==> src/rtl/ld_st_control_unit.sv <==
// Hardwired Moore sequencer for the ld / ldi / st instruction group.
// Outputs decode only from the state register and the opcode latched at the end of T3.
module ld_st_control_unit (
    input  logic       clock,
    input  logic       clear,
    input  logic [4:0] IRop,
    input  logic       MemReady,
    input  logic       Stop,
    output logic       PCout,
    output logic       PCin,
    output logic       IncPC,
    output logic       MARin,
    output logic       MDRin,
    output logic       MDRout,
    output logic       MDMuxread,
    output logic       RAMread,
    output logic       RAMwrite,
    output logic       IRin,
    output logic       Yin,
    output logic       Zlowin,
    output logic       Zlowout,
    output logic       ADD,
    output logic       CSEout,
    output logic       Gra,
    output logic       Grb,
    output logic       Rin,
    output logic       Rout,
    output logic       BAout,
    output logic       Run,
    output logic       Fault
);

    localparam logic [4:0] OP_LD  = 5'b00000;
    localparam logic [4:0] OP_LDI = 5'b00001;
    localparam logic [4:0] OP_ST  = 5'b00010;

    typedef enum logic [3:0] {
        RST, T0, T1, T2, T3, T4, T5, T6, T7, HALT, FAULT
    } state_t;

    state_t     state;
    logic [4:0] opcode;

    always_ff @(posedge clock) begin
        if (clear) begin
            state  <= RST;
            opcode <= 5'b00000;
        end else begin
            case (state)
                RST: state <= T0;
                T0:  state <= T1;
                T1:  if (MemReady) state <= T2;
                T2:  state <= T3;
                T3: begin
                    opcode <= IRop;
                    state  <= T4;
                end
                T4: begin
                    if (opcode == OP_LD || opcode == OP_LDI || opcode == OP_ST)
                        state <= T5;
                    else
                        state <= FAULT;
                end
                T5: begin
                    if (opcode == OP_LDI)
                        state <= Stop ? HALT : T0;
                    else
                        state <= T6;
                end
                // Only ld waits on memory in T6; st writes in T7 and waits there.
                T6: if (opcode == OP_ST || MemReady) state <= T7;
                T7: if (opcode == OP_LD || MemReady) state <= Stop ? HALT : T0;
                HALT:  if (!Stop) state <= T0;
                FAULT: state <= FAULT;
                default: state <= RST;
            endcase
        end
    end

    always_comb begin
        PCout = 1'b0; PCin = 1'b0; IncPC = 1'b0; MARin = 1'b0;
        MDRin = 1'b0; MDRout = 1'b0; MDMuxread = 1'b0; RAMread = 1'b0;
        RAMwrite = 1'b0; IRin = 1'b0; Yin = 1'b0; Zlowin = 1'b0;
        Zlowout = 1'b0; ADD = 1'b0; CSEout = 1'b0; Gra = 1'b0;
        Grb = 1'b0; Rin = 1'b0; Rout = 1'b0; BAout = 1'b0;
        Run = 1'b0; Fault = 1'b0;
        case (state)
            T0: begin PCout = 1'b1; MARin = 1'b1; IncPC = 1'b1; Zlowin = 1'b1; Run = 1'b1; end
            T1: begin
                Zlowout = 1'b1; PCin = 1'b1; RAMread = 1'b1;
                MDMuxread = 1'b1; MDRin = 1'b1; Run = 1'b1;
            end
            T2: begin MDRout = 1'b1; IRin = 1'b1; Run = 1'b1; end
            T3: begin Grb = 1'b1; BAout = 1'b1; Yin = 1'b1; Run = 1'b1; end
            T4: begin CSEout = 1'b1; ADD = 1'b1; Zlowin = 1'b1; Run = 1'b1; end
            T5: begin
                Run = 1'b1;
                Zlowout = 1'b1;
                if (opcode == OP_LDI) begin
                    Gra = 1'b1; Rin = 1'b1;
                end else begin
                    MARin = 1'b1;
                end
            end
            T6: begin
                Run = 1'b1;
                MDRin = 1'b1;
                if (opcode == OP_ST) begin
                    Gra = 1'b1; Rout = 1'b1;
                end else begin
                    RAMread = 1'b1; MDMuxread = 1'b1;
                end
            end
            T7: begin
                Run = 1'b1;
                if (opcode == OP_ST) begin
                    RAMwrite = 1'b1;
                end else begin
                    MDRout = 1'b1; Gra = 1'b1; Rin = 1'b1;
                end
            end
            FAULT: Fault = 1'b1;
            default: ;
        endcase
    end

endmodule

==> config.mk <==
export PLATFORM = asap7
export DESIGN_NAME = ld_st_control_unit
export DESIGN_NICKNAME = d
export VERILOG_FILES = /design/src/rtl/ld_st_control_unit.sv
export SDC_FILE = /design/constraint.sdc
export NUM_CORES = 1
export LEC_CHECK = 0
export BUFFER_PORTS_ARGS = -buffer_cell BUFx2_ASAP7_75t_R
export CELL_PAD_IN_SITES_DETAIL_PLACEMENT = 2
export CELL_PAD_IN_SITES_GLOBAL_PLACEMENT = 2
export CORE_MARGIN = 1.5
export CORE_UTILIZATION = 28
export CORNER = WC
export CTS_BUF_LIST = BUFx4_ASAP7_75t_R
export CTS_CLUSTER_DIAMETER = 20
export DETAILED_ROUTE_END_ITERATION = 6
export PLACE_DENSITY_LB_ADDON = 0.1
export SETUP_SLACK_MARGIN = 5.0
export SLEW_MARGIN = 20
export SYNTH_ARGS = -nofsm -noshare
export SYNTH_HDL_FRONTEND = slang
export SYNTH_SLANG_ARGS = --single-unit
==> constraint.sdc <==
# times in ps, capacitances in fF
create_clock -name clock -period 380 [get_ports clock]
set_input_delay 57 -clock clock [delete_from_list [all_inputs] [get_ports clock]]
set_output_delay 57 -clock clock [all_outputs]
set_load 5 [all_outputs]
==> asap7_excerpts/config.mk <==
# Some lines of asap7/config.mk
# The design's config.mk overrides what is set with ?=.
export DONT_USE_CELLS          = *x1p*_ASAP7* *xp*_ASAP7*
export DONT_USE_CELLS          += SDF* ICG*
export PLACE_DENSITY ?= 0.60
export MIN_ROUTING_LAYER       ?= M2
export MIN_CLK_ROUTING_LAYER   ?= M4
export MAX_ROUTING_LAYER       ?= M7
==> asap7_excerpts/tech.lef <==
# Some lines of asap7/lef/asap7_tech_1x_201209.lef
LAYER M1
  TYPE ROUTING ;
  DIRECTION VERTICAL ;
  PITCH 0.036 ;
  WIDTH 0.018 ;
END M1
LAYER M2
  TYPE ROUTING ;
  DIRECTION HORIZONTAL ;
  WIDTH 0.018 ;
  PITCH 0.045 0.036 ;
END M2
LAYER M3
  TYPE ROUTING ;
  DIRECTION VERTICAL ;
  PITCH 0.036 ;
  WIDTH 0.018 ;
END M3
LAYER M4
  TYPE ROUTING ;
  DIRECTION HORIZONTAL ;
  PITCH 0.048 ;
  WIDTH 0.024 ;
END M4
LAYER M5
  TYPE ROUTING ;
  DIRECTION VERTICAL ;
  PITCH 0.048 ;
  WIDTH 0.024 ;
END M5
LAYER M6
  TYPE ROUTING ;
  DIRECTION HORIZONTAL ;
  PITCH 0.064 ;
  WIDTH 0.032 ;
END M6
LAYER M7
  TYPE ROUTING ;
  DIRECTION VERTICAL ;
  PITCH 0.064 ;
  WIDTH 0.032 ;
  TYPE ROUTING ;
  DIRECTION VERTICAL ;
END M7
# Some lines of asap7/lef/asap7sc7p5t_28_R_1x_220121a.lef
SITE asap7sc7p5t
  CLASS CORE ;
  SIZE 0.054 BY 0.270 ;
END asap7sc7p5t
==> asap7_excerpts/setRC.tcl <==
# Some lines of asap7/setRC.tcl
# kohm/um and fF/um, for estimates until the routed wires are extracted.
set_layer_rc -layer M2 -resistance 4.62311E-02 -capacitance 1.84542E-01
set_layer_rc -layer M3 -resistance 3.63251E-02 -capacitance 1.53955E-01
set_layer_rc -layer M4 -resistance 2.03083E-02 -capacitance 1.89434E-01
set_layer_rc -layer M5 -resistance 1.93005E-02 -capacitance 1.71593E-01
set_layer_rc -layer M6 -resistance 1.18619E-02 -capacitance 1.76146E-01
set_layer_rc -layer M7 -resistance 1.25311E-02 -capacitance 1.47030E-01
set_wire_rc -signal -resistance 3.23151E-02 -capacitance 1.73323E-01
set_wire_rc -clock -resistance 5.13971E-02 -capacitance 1.44549E-01
==> asap7_excerpts/cells.lib <==
/* Parts of the Liberty data used for synthesis and timing (excerpt, values as in the source). It
   holds, for a selection of cell families, the type with the most total area after synthesis of run
   1. It also covers part of the worst setup path after layout of run 1. Some of that path's arcs
   have their delay table, with only the index points near the path's slews and loads. Of an arc's
   conditions, only those that set its delay on the path are kept. Further tables are examples, with
   their first few index points only. Units and nominal conditions, the same in each file, are given
   once. Everything else is left out. */
/* asap7/lib/NLDM/asap7sc7p5t_AO_RVT_SS_nldm_211120.lib.gz */
library (asap7sc7p5t_AO_RVT_SS_nldm_211120) {
  delay_model : table_lookup;
  capacitive_load_unit (1,ff);
  leakage_power_unit : "1pW";
  time_unit : "1ps";
  voltage_unit : "1V";
  nom_temperature : 100;
  nom_voltage : 0.63;
  operating_conditions (PVT_0P63V_100C) {
    process : 1;
    temperature : 100;
    voltage : 0.63;
  }
  lu_table_template (delay_template_7x7_x1) {
    variable_1 : input_net_transition;
    variable_2 : total_output_net_capacitance;
  }
  cell (AO21x1_ASAP7_75t_R) {
    area : 0.08748;
    pin (Y) {
      direction : output;
      function : "(A1 * A2) + (B)";
      timing () {
        related_pin : "B";
        timing_sense : positive_unate;
        timing_type : combinational;
        when : "(!A1 * A2)";
        cell_rise (delay_template_7x7_x1) {
          index_1 ("10, 20, 40");
          index_2 ("0.72, 1.44, 2.88");
          values ( \
            "21.4816, 26.4092, 35.837", \
            "25.0036, 29.9268, 39.3891", \
            "30.6768, 35.6699, 45.143" \
          );
        }
      }
    }
    pin (A1) {
      direction : input;
      capacitance : 0.514506;
    }
    pin (A2) {
      direction : input;
      capacitance : 0.528252;
    }
    pin (B) {
      direction : input;
      capacitance : 0.529141;
    }
  }
}
/* asap7/lib/NLDM/asap7sc7p5t_INVBUF_RVT_SS_nldm_220122.lib.gz */
library (asap7sc7p5t_INVBUF_RVT_SS_nldm_211120) {
  lu_table_template (delay_template_7x7_x1) {
    variable_1 : input_net_transition;
    variable_2 : total_output_net_capacitance;
  }
  cell (BUFx12f_ASAP7_75t_R) {
    area : 0.26244;
    pin (Y) {
      direction : output;
      function : "A";
      timing () {
        related_pin : "A";
        timing_sense : positive_unate;
        timing_type : combinational;
        cell_rise (delay_template_7x7_x1) {
          index_1 ("10, 20");
          index_2 ("5.76, 11.52");
          values ( \
            "22.8209, 26.7596", \
            "26.4584, 30.3715" \
          );
        }
      }
    }
    pin (A) {
      direction : input;
      capacitance : 2.17579;
    }
  }
  cell (BUFx2_ASAP7_75t_R) {
    area : 0.0729;
    leakage_power () {
      value : 1885.9;
    }
    pin (Y) {
      direction : output;
      function : "A";
    }
    pin (A) {
      direction : input;
      capacitance : 0.5065;
    }
  }
}
/* asap7/lib/NLDM/asap7sc7p5t_OA_RVT_SS_nldm_211120.lib.gz */
library (asap7sc7p5t_OA_RVT_SS_nldm_211120) {
  power_lut_template (power_template_7x7_x1) {
    variable_1 : input_transition_time;
    variable_2 : total_output_net_capacitance;
  }
  cell (OA211x2_ASAP7_75t_R) {
    area : 0.11664;
    leakage_power () {
      value : 2244.72;
    }
    pin (Y) {
      direction : output;
      function : "(A1 * B * C) + (A2 * B * C)";
      internal_power () {
        related_pin : "C";
        when : "(!A1 * A2 * B)";
        rise_power (power_template_7x7_x1) {
          index_1 ("5, 10, 20");
          index_2 ("1.44, 2.88");
          values ( \
            "0.144204, 0.147983", \
            "0.143526, 0.147316", \
            "0.142332, 0.146423" \
          );
        }
      }
    }
    pin (A1) {
      direction : input;
      capacitance : 0.452518;
    }
    pin (A2) {
      direction : input;
      capacitance : 0.481403;
    }
    pin (B) {
      direction : input;
      capacitance : 0.364942;
    }
    pin (C) {
      direction : input;
      capacitance : 0.375156;
    }
  }
}
/* asap7/lib/NLDM/asap7sc7p5t_SEQ_RVT_SS_nldm_220123.lib */
library (asap7sc7p5t_SEQ_RVT_SS_nldm_220123) {
  lu_table_template (delay_template_7x7) {
    variable_1 : input_net_transition;
    variable_2 : total_output_net_capacitance;
  }
  power_lut_template (passive_power_template_7x1) {
    variable_1 : input_transition_time;
  }
  cell (DFFHQNx1_ASAP7_75t_R) {
    area : 0.2916;
    leakage_power () {
      value : 3148.24;
    }
    pin (QN) {
      direction : output;
      function : "IQN";
      timing () {
        related_pin : "CLK";
        timing_sense : non_unate;
        timing_type : rising_edge;
        cell_rise (delay_template_7x7) {
          index_1 ("20, 40, 80");
          index_2 ("1.44, 2.88");
          values ( \
            "82.0118, 94.5251", \
            "88.81, 101.323", \
            "99.1698, 111.686" \
          );
        }
      }
    }
    pin (CLK) {
      direction : input;
      capacitance : 0.446638;
      internal_power () {
        when : "(!D * !QN)";
        fall_power (passive_power_template_7x1) {
          index_1 ("5, 10, 20");
          values ( \
            "0.451302, 0.449199, 0.445102" \
          );
        }
      }
    }
    pin (D) {
      direction : input;
      capacitance : 0.524726;
    }
    ff (IQN,IQNN) {
      clocked_on : "CLK";
      next_state : "!D";
    }
  }
}
/* asap7/lib/NLDM/asap7sc7p5t_SIMPLE_RVT_SS_nldm_211120.lib.gz */
library (asap7sc7p5t_SIMPLE_RVT_SS_nldm_211120) {
  lu_table_template (delay_template_7x7_x1) {
    variable_1 : input_net_transition;
    variable_2 : total_output_net_capacitance;
  }
  cell (AND2x4_ASAP7_75t_R) {
    area : 0.1458;
    pin (Y) {
      direction : output;
      function : "(A * B)";
      timing () {
        related_pin : "B";
        timing_sense : positive_unate;
        timing_type : combinational;
        cell_rise (delay_template_7x7_x1) {
          index_1 ("20, 40, 80");
          index_2 ("2.88, 5.76");
          values ( \
            "31.7077, 37.3114", \
            "37.8685, 43.4613", \
            "46.6679, 52.425" \
          );
        }
      }
    }
    pin (A) {
      direction : input;
      capacitance : 0.952813;
    }
    pin (B) {
      direction : input;
      capacitance : 0.914873;
    }
  }
  cell (AND5x2_ASAP7_75t_R) {
    area : 0.2916;
    pin (Y) {
      direction : output;
      function : "(A * B * C * D * E)";
      timing () {
        related_pin : "A";
        timing_sense : positive_unate;
        timing_type : combinational;
        cell_rise (delay_template_7x7_x1) {
          index_1 ("20, 40");
          index_2 ("5.76, 11.52");
          values ( \
            "64.7392, 85.4099", \
            "70.2745, 90.9256" \
          );
        }
      }
    }
    pin (A) {
      direction : input;
      capacitance : 0.930814;
    }
    pin (B) {
      direction : input;
      capacitance : 0.885103;
    }
    pin (C) {
      direction : input;
      capacitance : 0.912315;
    }
    pin (D) {
      direction : input;
      capacitance : 0.881985;
    }
    pin (E) {
      direction : input;
      capacitance : 0.86807;
    }
  }
  cell (OR2x6_ASAP7_75t_R) {
    area : 0.17496;
    pin (Y) {
      direction : output;
      function : "(A) + (B)";
      timing () {
        related_pin : "A";
        timing_sense : positive_unate;
        timing_type : combinational;
        cell_rise (delay_template_7x7_x1) {
          index_1 ("10, 20");
          index_2 ("2.88, 5.76");
          values ( \
            "28.5534, 32.7274", \
            "32.3384, 36.4932" \
          );
        }
      }
    }
    pin (A) {
      direction : input;
      capacitance : 0.949366;
    }
    pin (B) {
      direction : input;
      capacitance : 0.935059;
    }
  }
}
* The excerpt's cells in the synthesized netlist of run 1
** Instances and area
- DFFHQNx1 :: count 9, area 2.624 µm²
- OA211x2 :: count 9, area 1.050 µm²
- BUFx2 :: count 13, area 0.948 µm²
- AO21x1 :: count 7, area 0.612 µm²
- types not in the excerpt (23) :: count 70, area 6.809 µm²
- all cells :: count 108, area 12.043 µm²

* Worst setup path after layout of run 1, arc by arc
Loads are pin plus wire capacitance. Wire resistance can move a delay away from a plain table lookup.
** Start of the path
- Kind :: flip-flop to output port
- Launch clock arrival :: 69.2 ps
** Arc by arc
- DFFHQNx1 :: pins CLK->QN, edge in and out rise->rise, wire delay to the input 0.0 ps, input transition 24.6 ps, load 1.85 fF, arc delay 87.1 ps
- AND4x2 :: pins A->Y, edge in and out rise->rise, wire delay to the input 0.2 ps, input transition 45.0 ps, load 2.12 fF, arc delay 62.0 ps
- AND5x2 :: pins A->Y, edge in and out rise->rise, wire delay to the input 0.4 ps, input transition 31.4 ps, load 1.48 fF, arc delay 52.5 ps
- AO21x1 :: pins B->Y, edge in and out rise->rise, wire delay to the input 0.1 ps, input transition 25.5 ps, load 1.28 fF, arc delay 30.3 ps
- AND2x4 :: pins B->Y, edge in and out rise->rise, wire delay to the input 0.1 ps, input transition 25.3 ps, load 1.58 fF, arc delay 30.8 ps
- OR2x6 :: pins A->Y, edge in and out rise->rise, wire delay to the input 0.1 ps, input transition 13.7 ps, load 2.24 fF, arc delay 29.0 ps
- BUFx12f :: pins A->Y, edge in and out rise->rise, wire delay to the input 0.2 ps, input transition 14.3 ps, load 5.20 fF, arc delay 23.9 ps
** End of the path
- Arrival time :: 386.4 ps
- Data required time :: 323.0 ps
- Slack :: -63.4 ps

==> results of run 1 <==
## metrics by stage
step | TNS (ps) | power (mW) | setup slack [ps] | cell area [sq um]
after floorplan | 0 | 0.121 | 2.36 | 12.5
after global placement | -4.54 | 0.136 | -4.54 | 15.5
after detailed placement | -2.73 | 0.137 | -2.73 | 15.5
after CTS | -552 | 0.182 | -59.5 | 18.8
after global routing | -829 | 0.198 | -75.7 | 19.7
final | -613 | 0.192 | -63.4 | 19.7
## sequential cells by signal (all words and copies together) (netlist names)
| register | flops |
|---|---|
| state | 4 |
| opcode | 5 |
## cells in the final DEF (no fill, tap or decap), drive strengths merged, types with 5 or more instances in the layout
cell / count
OR2: 5
INV: 9
NAND2: 7
AND3: 9
BUF: 77
AO21: 7
AND2: 10
DFFHQN: 9
OA211: 9
## timing repair
| action | 4_1_cts | 5_1_grt |
|---|---|---|
| endpoints found under the setup margin | 22 | 28 |
| cloned | 0 | 0 |
| pin swaps | 7 | 10 |
| hold endpoints to repair | 0 | 0 |
| resized for setup | 63 | 11 |
| setup buffers | 17 | 7 |
## cell families after synthesis
logic type,synth area share (%)
AND/OR/NAND/NOR,33.2
AO/OA/AOI/OAI,23.2
buffers and inverters,20.5
flip-flops,21.8
XOR/XNOR,1.33
## cell usage after synthesis (2+ instances only)
cell type	count
OR2x2	5
OA211x2	9
INVx1	5
BUFx6f	6
AND3x2	2
AO32x1	3
BUFx2	13
AOI211x1	2
AND2x2	10
NOR2x1	4
NAND2x1	7
OR3x1	4
OA21x2	2
AO21x1	7
DFFHQNx1	9
AND3x1	7
INVx2	2
AND4x2	2
## layout make-up
type                       count  area [sq um]  area share, %
clock buffer                   3         0.306           1.55
clock inverter                 1        0.0583          0.296
inverter                       8         0.437           2.22
multi-input combinational     70          7.65           38.8
sequential                     9          2.62           13.3
tap                           46          1.34           6.80
timing repair buffer          74          7.30           37.0
## routing by layer
| metal | GRT usage, % | routed length [um] |
|---|---|---|
| M6 | 0 | 0 |
| M7 | 0 | 0 |
| M5 | 1.65 | 15 |
| M3 | 11.0 | 198 |
| M4 | 2.69 | 26 |
| M2 | 10.6 | 154 |
## power breakdown
part / switching [mW] / internal [mW]
clock: 0.00923 / 0.0116
combinational: 0.0666 / 0.0716
sequential: 0.00327 / 0.0291
## final timing paths
kind | startpoint | to | slack (ps) | cells after the start
setup / recovery | opcode[4] | Gra | -63 | 6
hold / removal | clear | state[0] | 9 | 2
setup reg to reg | state[2] | state[0] | -19 | 8
hold reg to reg | state[3] | state[2] | 152 | 3
==> summary.md, run 1 <==
| Metric | Value |
|---|---|
| Outcome | `complete, but fails checks` |
| Failing checks | `setup timing` |
| Die H | `9.56 um` |
| Netlist cell types | `27` |
| Fill cells | `284` |
| TritonCTS Buffers | `3` |
| Mapped Cells | `108` |
| Pre-Repair DR Iteration Count | `2` |
| RSZ-0062 raised after global routing | `yes` |
| DRT Wirelength | `394 um` |
| CTS max path bufs | `2` |
| Fin crit share | `117%` |
| HP Class | `in2reg` |
| Iteration-0 DRC Markers | `5` |
| Share of post-route cells with drive strength above 1 | `71.5%` |
| Placed Cells | `184` |
| Critical path buffers and inverters | `1` |
| Crit. End Element | `output pin` |
| Worst-Skew Late Latency | `69 ps` |
| Pwr Density | `9720 nW/um^2` |
| Ys flop type | `DFFHQNx1` |
| Post-detail-place hpwl | `290 um` |
| Most area-consuming cells after synthesis | `DFFHQNx1 (22%), OA211x2 (8.7%), BUFx2 (7.9%)` |
| Final ANT Viol Nets | `0` |
| Avg Cell Area, Syn | `0.112 sq um` |
| Synth area leader | `DFFHQNx1` |
| Max incr delay on CP | `87 ps` |
| Starting density of the core | `29.7%` |
| Top delay family on crit path | `simple AND/OR/NAND/NOR gates` |
| Slowest CP cell | `DFFHQNx1` |
| Ys Warns | `1` |
| Synthesized area | `12.0 sq um` |
| Largest net degree at the start of global routing | `9` |
| Final std cells w/o fill | `211` |
| Worst hold margin | `8.91 ps` |
| Max FO, Critical Path | `3` |
| Vias in the first global route | `1172` |
| Total track usage | `5.36%` |
| Slew HR | `76.8%` |
| Post-synth net total | `117` |
| Avg Vias per Cell | `5.45` |
| Die Wd | `9.56 um` |
| Final Slew Violations | `0` |
| Routed WL per cell | `1.87 um` |
| Register area share after synthesis | `21.8%` |
| P_leak | `377 nW` |
| I/O Buffers | `30` |
| H-tree Lvls | `1` |
| Highest Clock Rate | `2260 MHz` |
| Drt drc | `0` |
| CP Launch Type | `register` |
| Core area | `40.6 sq um` |
| Worst-path cell chain | `AND4x2 -> AND5x2 -> AO21x1 -> AND2x4 -> OR2x6 -> BUFx12f` |
| Max IR drop VDD | `2.76 mV` |
| N_diodes | `0` |
| Clk_skew | `2.88 ps` |
| Total grt overflow | `0` |
| Final WS setup | `-63.4 ps` |
| # setup viols final | `19` |
| Clk sinks | `9` |
| Max-Cap Viols | `0` |
| Tmin final | `443 ps` |
| CTS tree | `built` |
| Nets@finish | `175` |
| Clk pin slew, worst setup/hold paths | `25 ps` |
| Final Core Density | `48.6%` |
| First-pass GRT wire length | `600 um` |
| Die area | `91.4 sq um` |
| Routability congestion estimate from global placement | `0.471` |
| Via count | `1151` |
| Post-synth top area share | `21.8%` |
| Final hold violation count | `0` |
| Synthesized flop and latch total | `9` |
| Crit path kind | `reg2out` |
| Asr flop ratio synth | `0%` |
| Critical Path AT | `386 ps` |
| Slew @ Worst Pin | `74.2 ps` |
| Site Rows | `23` |
| Area delta synth->final | `63.8%` |
| Root Buffer | `BUFx4` |
| Cts hold-fix bufs | `0` |
| Req. time, crit path | `323 ps` |
| IO Pins | `31` |
Power figures use the tool's default switching activity.
==> inputs of run 2 (changes only) <==
CORE_MARGIN = 2.5   (was 1.5)
CORE_UTILIZATION = 31   (was 28)
clock period = 500 ps   (was 380 ps; I/O delays follow)
==> summary.md, run 2 (synthesized netlist as in run 1, its figures left out) <==
| Metric | Value |
|---|---|
| Routed M4 length | `41 um` |
| Pre-Repair DR Iteration Count | `2` |
| Vias in the first global route | `1054` |
| IO Pins | `31` |
| Final hold violation count | `0` |
| Final Slew Violations | `0` |
| CP Launch Point | `opcode[3]` |
| Critical Path AT | `412 ps` |
| RR Startpoint | `state[1]` |
| Clk sinks | `9` |
| Commonest non-fill, non-tap cell in the layout | `BUFx2` |
| Avg Vias per Cell | `5.88` |
| Root Buffer | `BUFx4` |
| Die H | `11.2 um` |
| Post-detail-place hpwl | `277 um` |
| M3 WL post-DR | `174 um` |
| DRT Wirelength | `363 um` |
| Commonest cells after routing, fill and taps aside | `BUFx2 (39), AND2x2 (10), OA211x2 (9)` |
| R2r worst-path depth | `7` |
| CP Launch Type | `register` |
| Final ANT Viol Nets | `0` |
| Hold_sp | `clear` |
| Post-Route Setup TNS | `0 ps` |
| Die Wd | `11.2 um` |
| P_leak | `224 nW` |
| Core area | `36.6 sq um` |
| # setup viols final | `0` |
| Max FO, Critical Path | `3` |
| Routability congestion estimate from global placement | `0.465` |
| Clk pin slew, worst setup/hold paths | `22 ps` |
| Share of post-route cells with drive strength above 1 | `62.7%` |
| Pwr Density | `7820 nW/um^2` |
| Final Core Density | `40.9%` |
| Design area | `15.0 sq um` |
| Starting density of the core | `32.9%` |
| Slew @ Worst Pin | `99.8 ps` |
| Req. time, crit path | `425 ps` |
| CTS tree | `built` |
| Crit path kind | `reg2out` |
| Crit path capture | `Gra` |
| Outcome | `complete, no violations` |
| Nets@finish | `144` |
| Total track usage | `3.42%` |
| Biggest register | `opcode` |
| Placed cell area | `13.7 sq um` |
| Tmin final | `487 ps` |
| Highest Clock Rate | `2050 MHz` |
| Max reg flops | `5` |
| I/O Buffers | `30` |
| Slew HR | `68.8%` |
| Worst-Skew Late Latency | `67 ps` |
| CTS max path bufs | `2` |
| Die area | `126 sq um` |
| Iteration-0 DRC Markers | `14` |
| Routed WL per cell | `2.04 um` |
| Largest net degree at the start of global routing | `12` |
| Top routing layer used | `M5` |
| Crit. End Element | `output pin` |
| TritonCTS Buffers | `3` |
| Final WS setup | `13.1 ps` |
| Drt drc | `0` |
| Via count | `1047` |
| Total grt overflow | `0` |
| Fin crit share | `97.4%` |
| Max IR drop VDD | `1.47 mV` |
| Clk_skew | `2.47 ps` |
| Worst r2r dst | `state[3]` |
| Cts hold-fix bufs | `0` |
| N_diodes | `0` |
| Site Rows | `22` |
| Max-Cap Viols | `0` |
| FF-to-FF setup slack | `110 ps` |
| Worst hold margin | `26.0 ps` |
| HP Class | `in2reg` |
| Area delta synth->final | `24.3%` |
| First-pass GRT wire length | `539 um` |
| Leading registers by flop count | `opcode x5, state x4` |
| RSZ-0062 raised after global routing | `no` |
| Wire length on M2 | `125 um` |
| Fill cells | `267` |
| Pre-CTS WS | `61.4 ps` |
| H-tree Lvls | `1` |
## run 2: layout make-up
cell class | instances | area [sq um] | area share, %
multi-input cells | 70 | 7.01 | 46.8
repair buffers | 43 | 3.19 | 21.3
clock buffers | 4 | 0.408 | 2.73
flip-flops and latches | 9 | 2.65 | 17.7
inverters | 8 | 0.423 | 2.82
well taps | 44 | 1.28 | 8.57
## run 2: worst min path at each step
stage / to / slack [ps] / cells past startpoint
after floorplan: state[0] / 68 / 1
after global placement: state[0] / 99 / 2
after detailed placement: state[0] / 100 / 2
after CTS: state[0] / 26 / 2
after global routing: state[0] / 27 / 2
final: state[0] / 26 / 2
## run 2: repair_timing
item | 4_1_cts | 5_1_grt
resized for setup | 2 | 3
setup buffers | 10 | 0
hold endpoints to repair | 0 | 0
setup endpoints to repair | 1 | 1
pin swaps | 1 | 0
gates cloned | 0 | 0
## run 2: worst max-delay path, stage by stage, from the launching register on
cell and delay, ps:
DFFHQNx1 87, BUFx3 36, AND4x2 65, NAND2x2 21, AO21x1 34, AND2x2 31
OR2x2 35, BUFx3 36
## run 2: stage by stage
step / std cells / power [mW]
4_1_cts: 178 / 0.118
6_report: 178 / 0.117
3_3_place_gp: 164 / 0.0960
5_1_grt: 178 / 0.122
2_1_floorplan: 108 / 0.0894
3_5_place_dp: 164 / 0.0964
## run 2: per-layer routing
metal	GRT usage, %	vias up
M6	0	0
M7	0	-
M4	2.63	21
M2	6.10	558
M3	6.84	56
M5	1.18	0
M1	-	412
## run 2: power by group
group          switching, mW  total, mW  leakage, nW  internal, mW
clock                0.00592     0.0171         6.60        0.0111
sequential           0.00298     0.0255         24.7        0.0225
combinational         0.0431     0.0745          192        0.0312
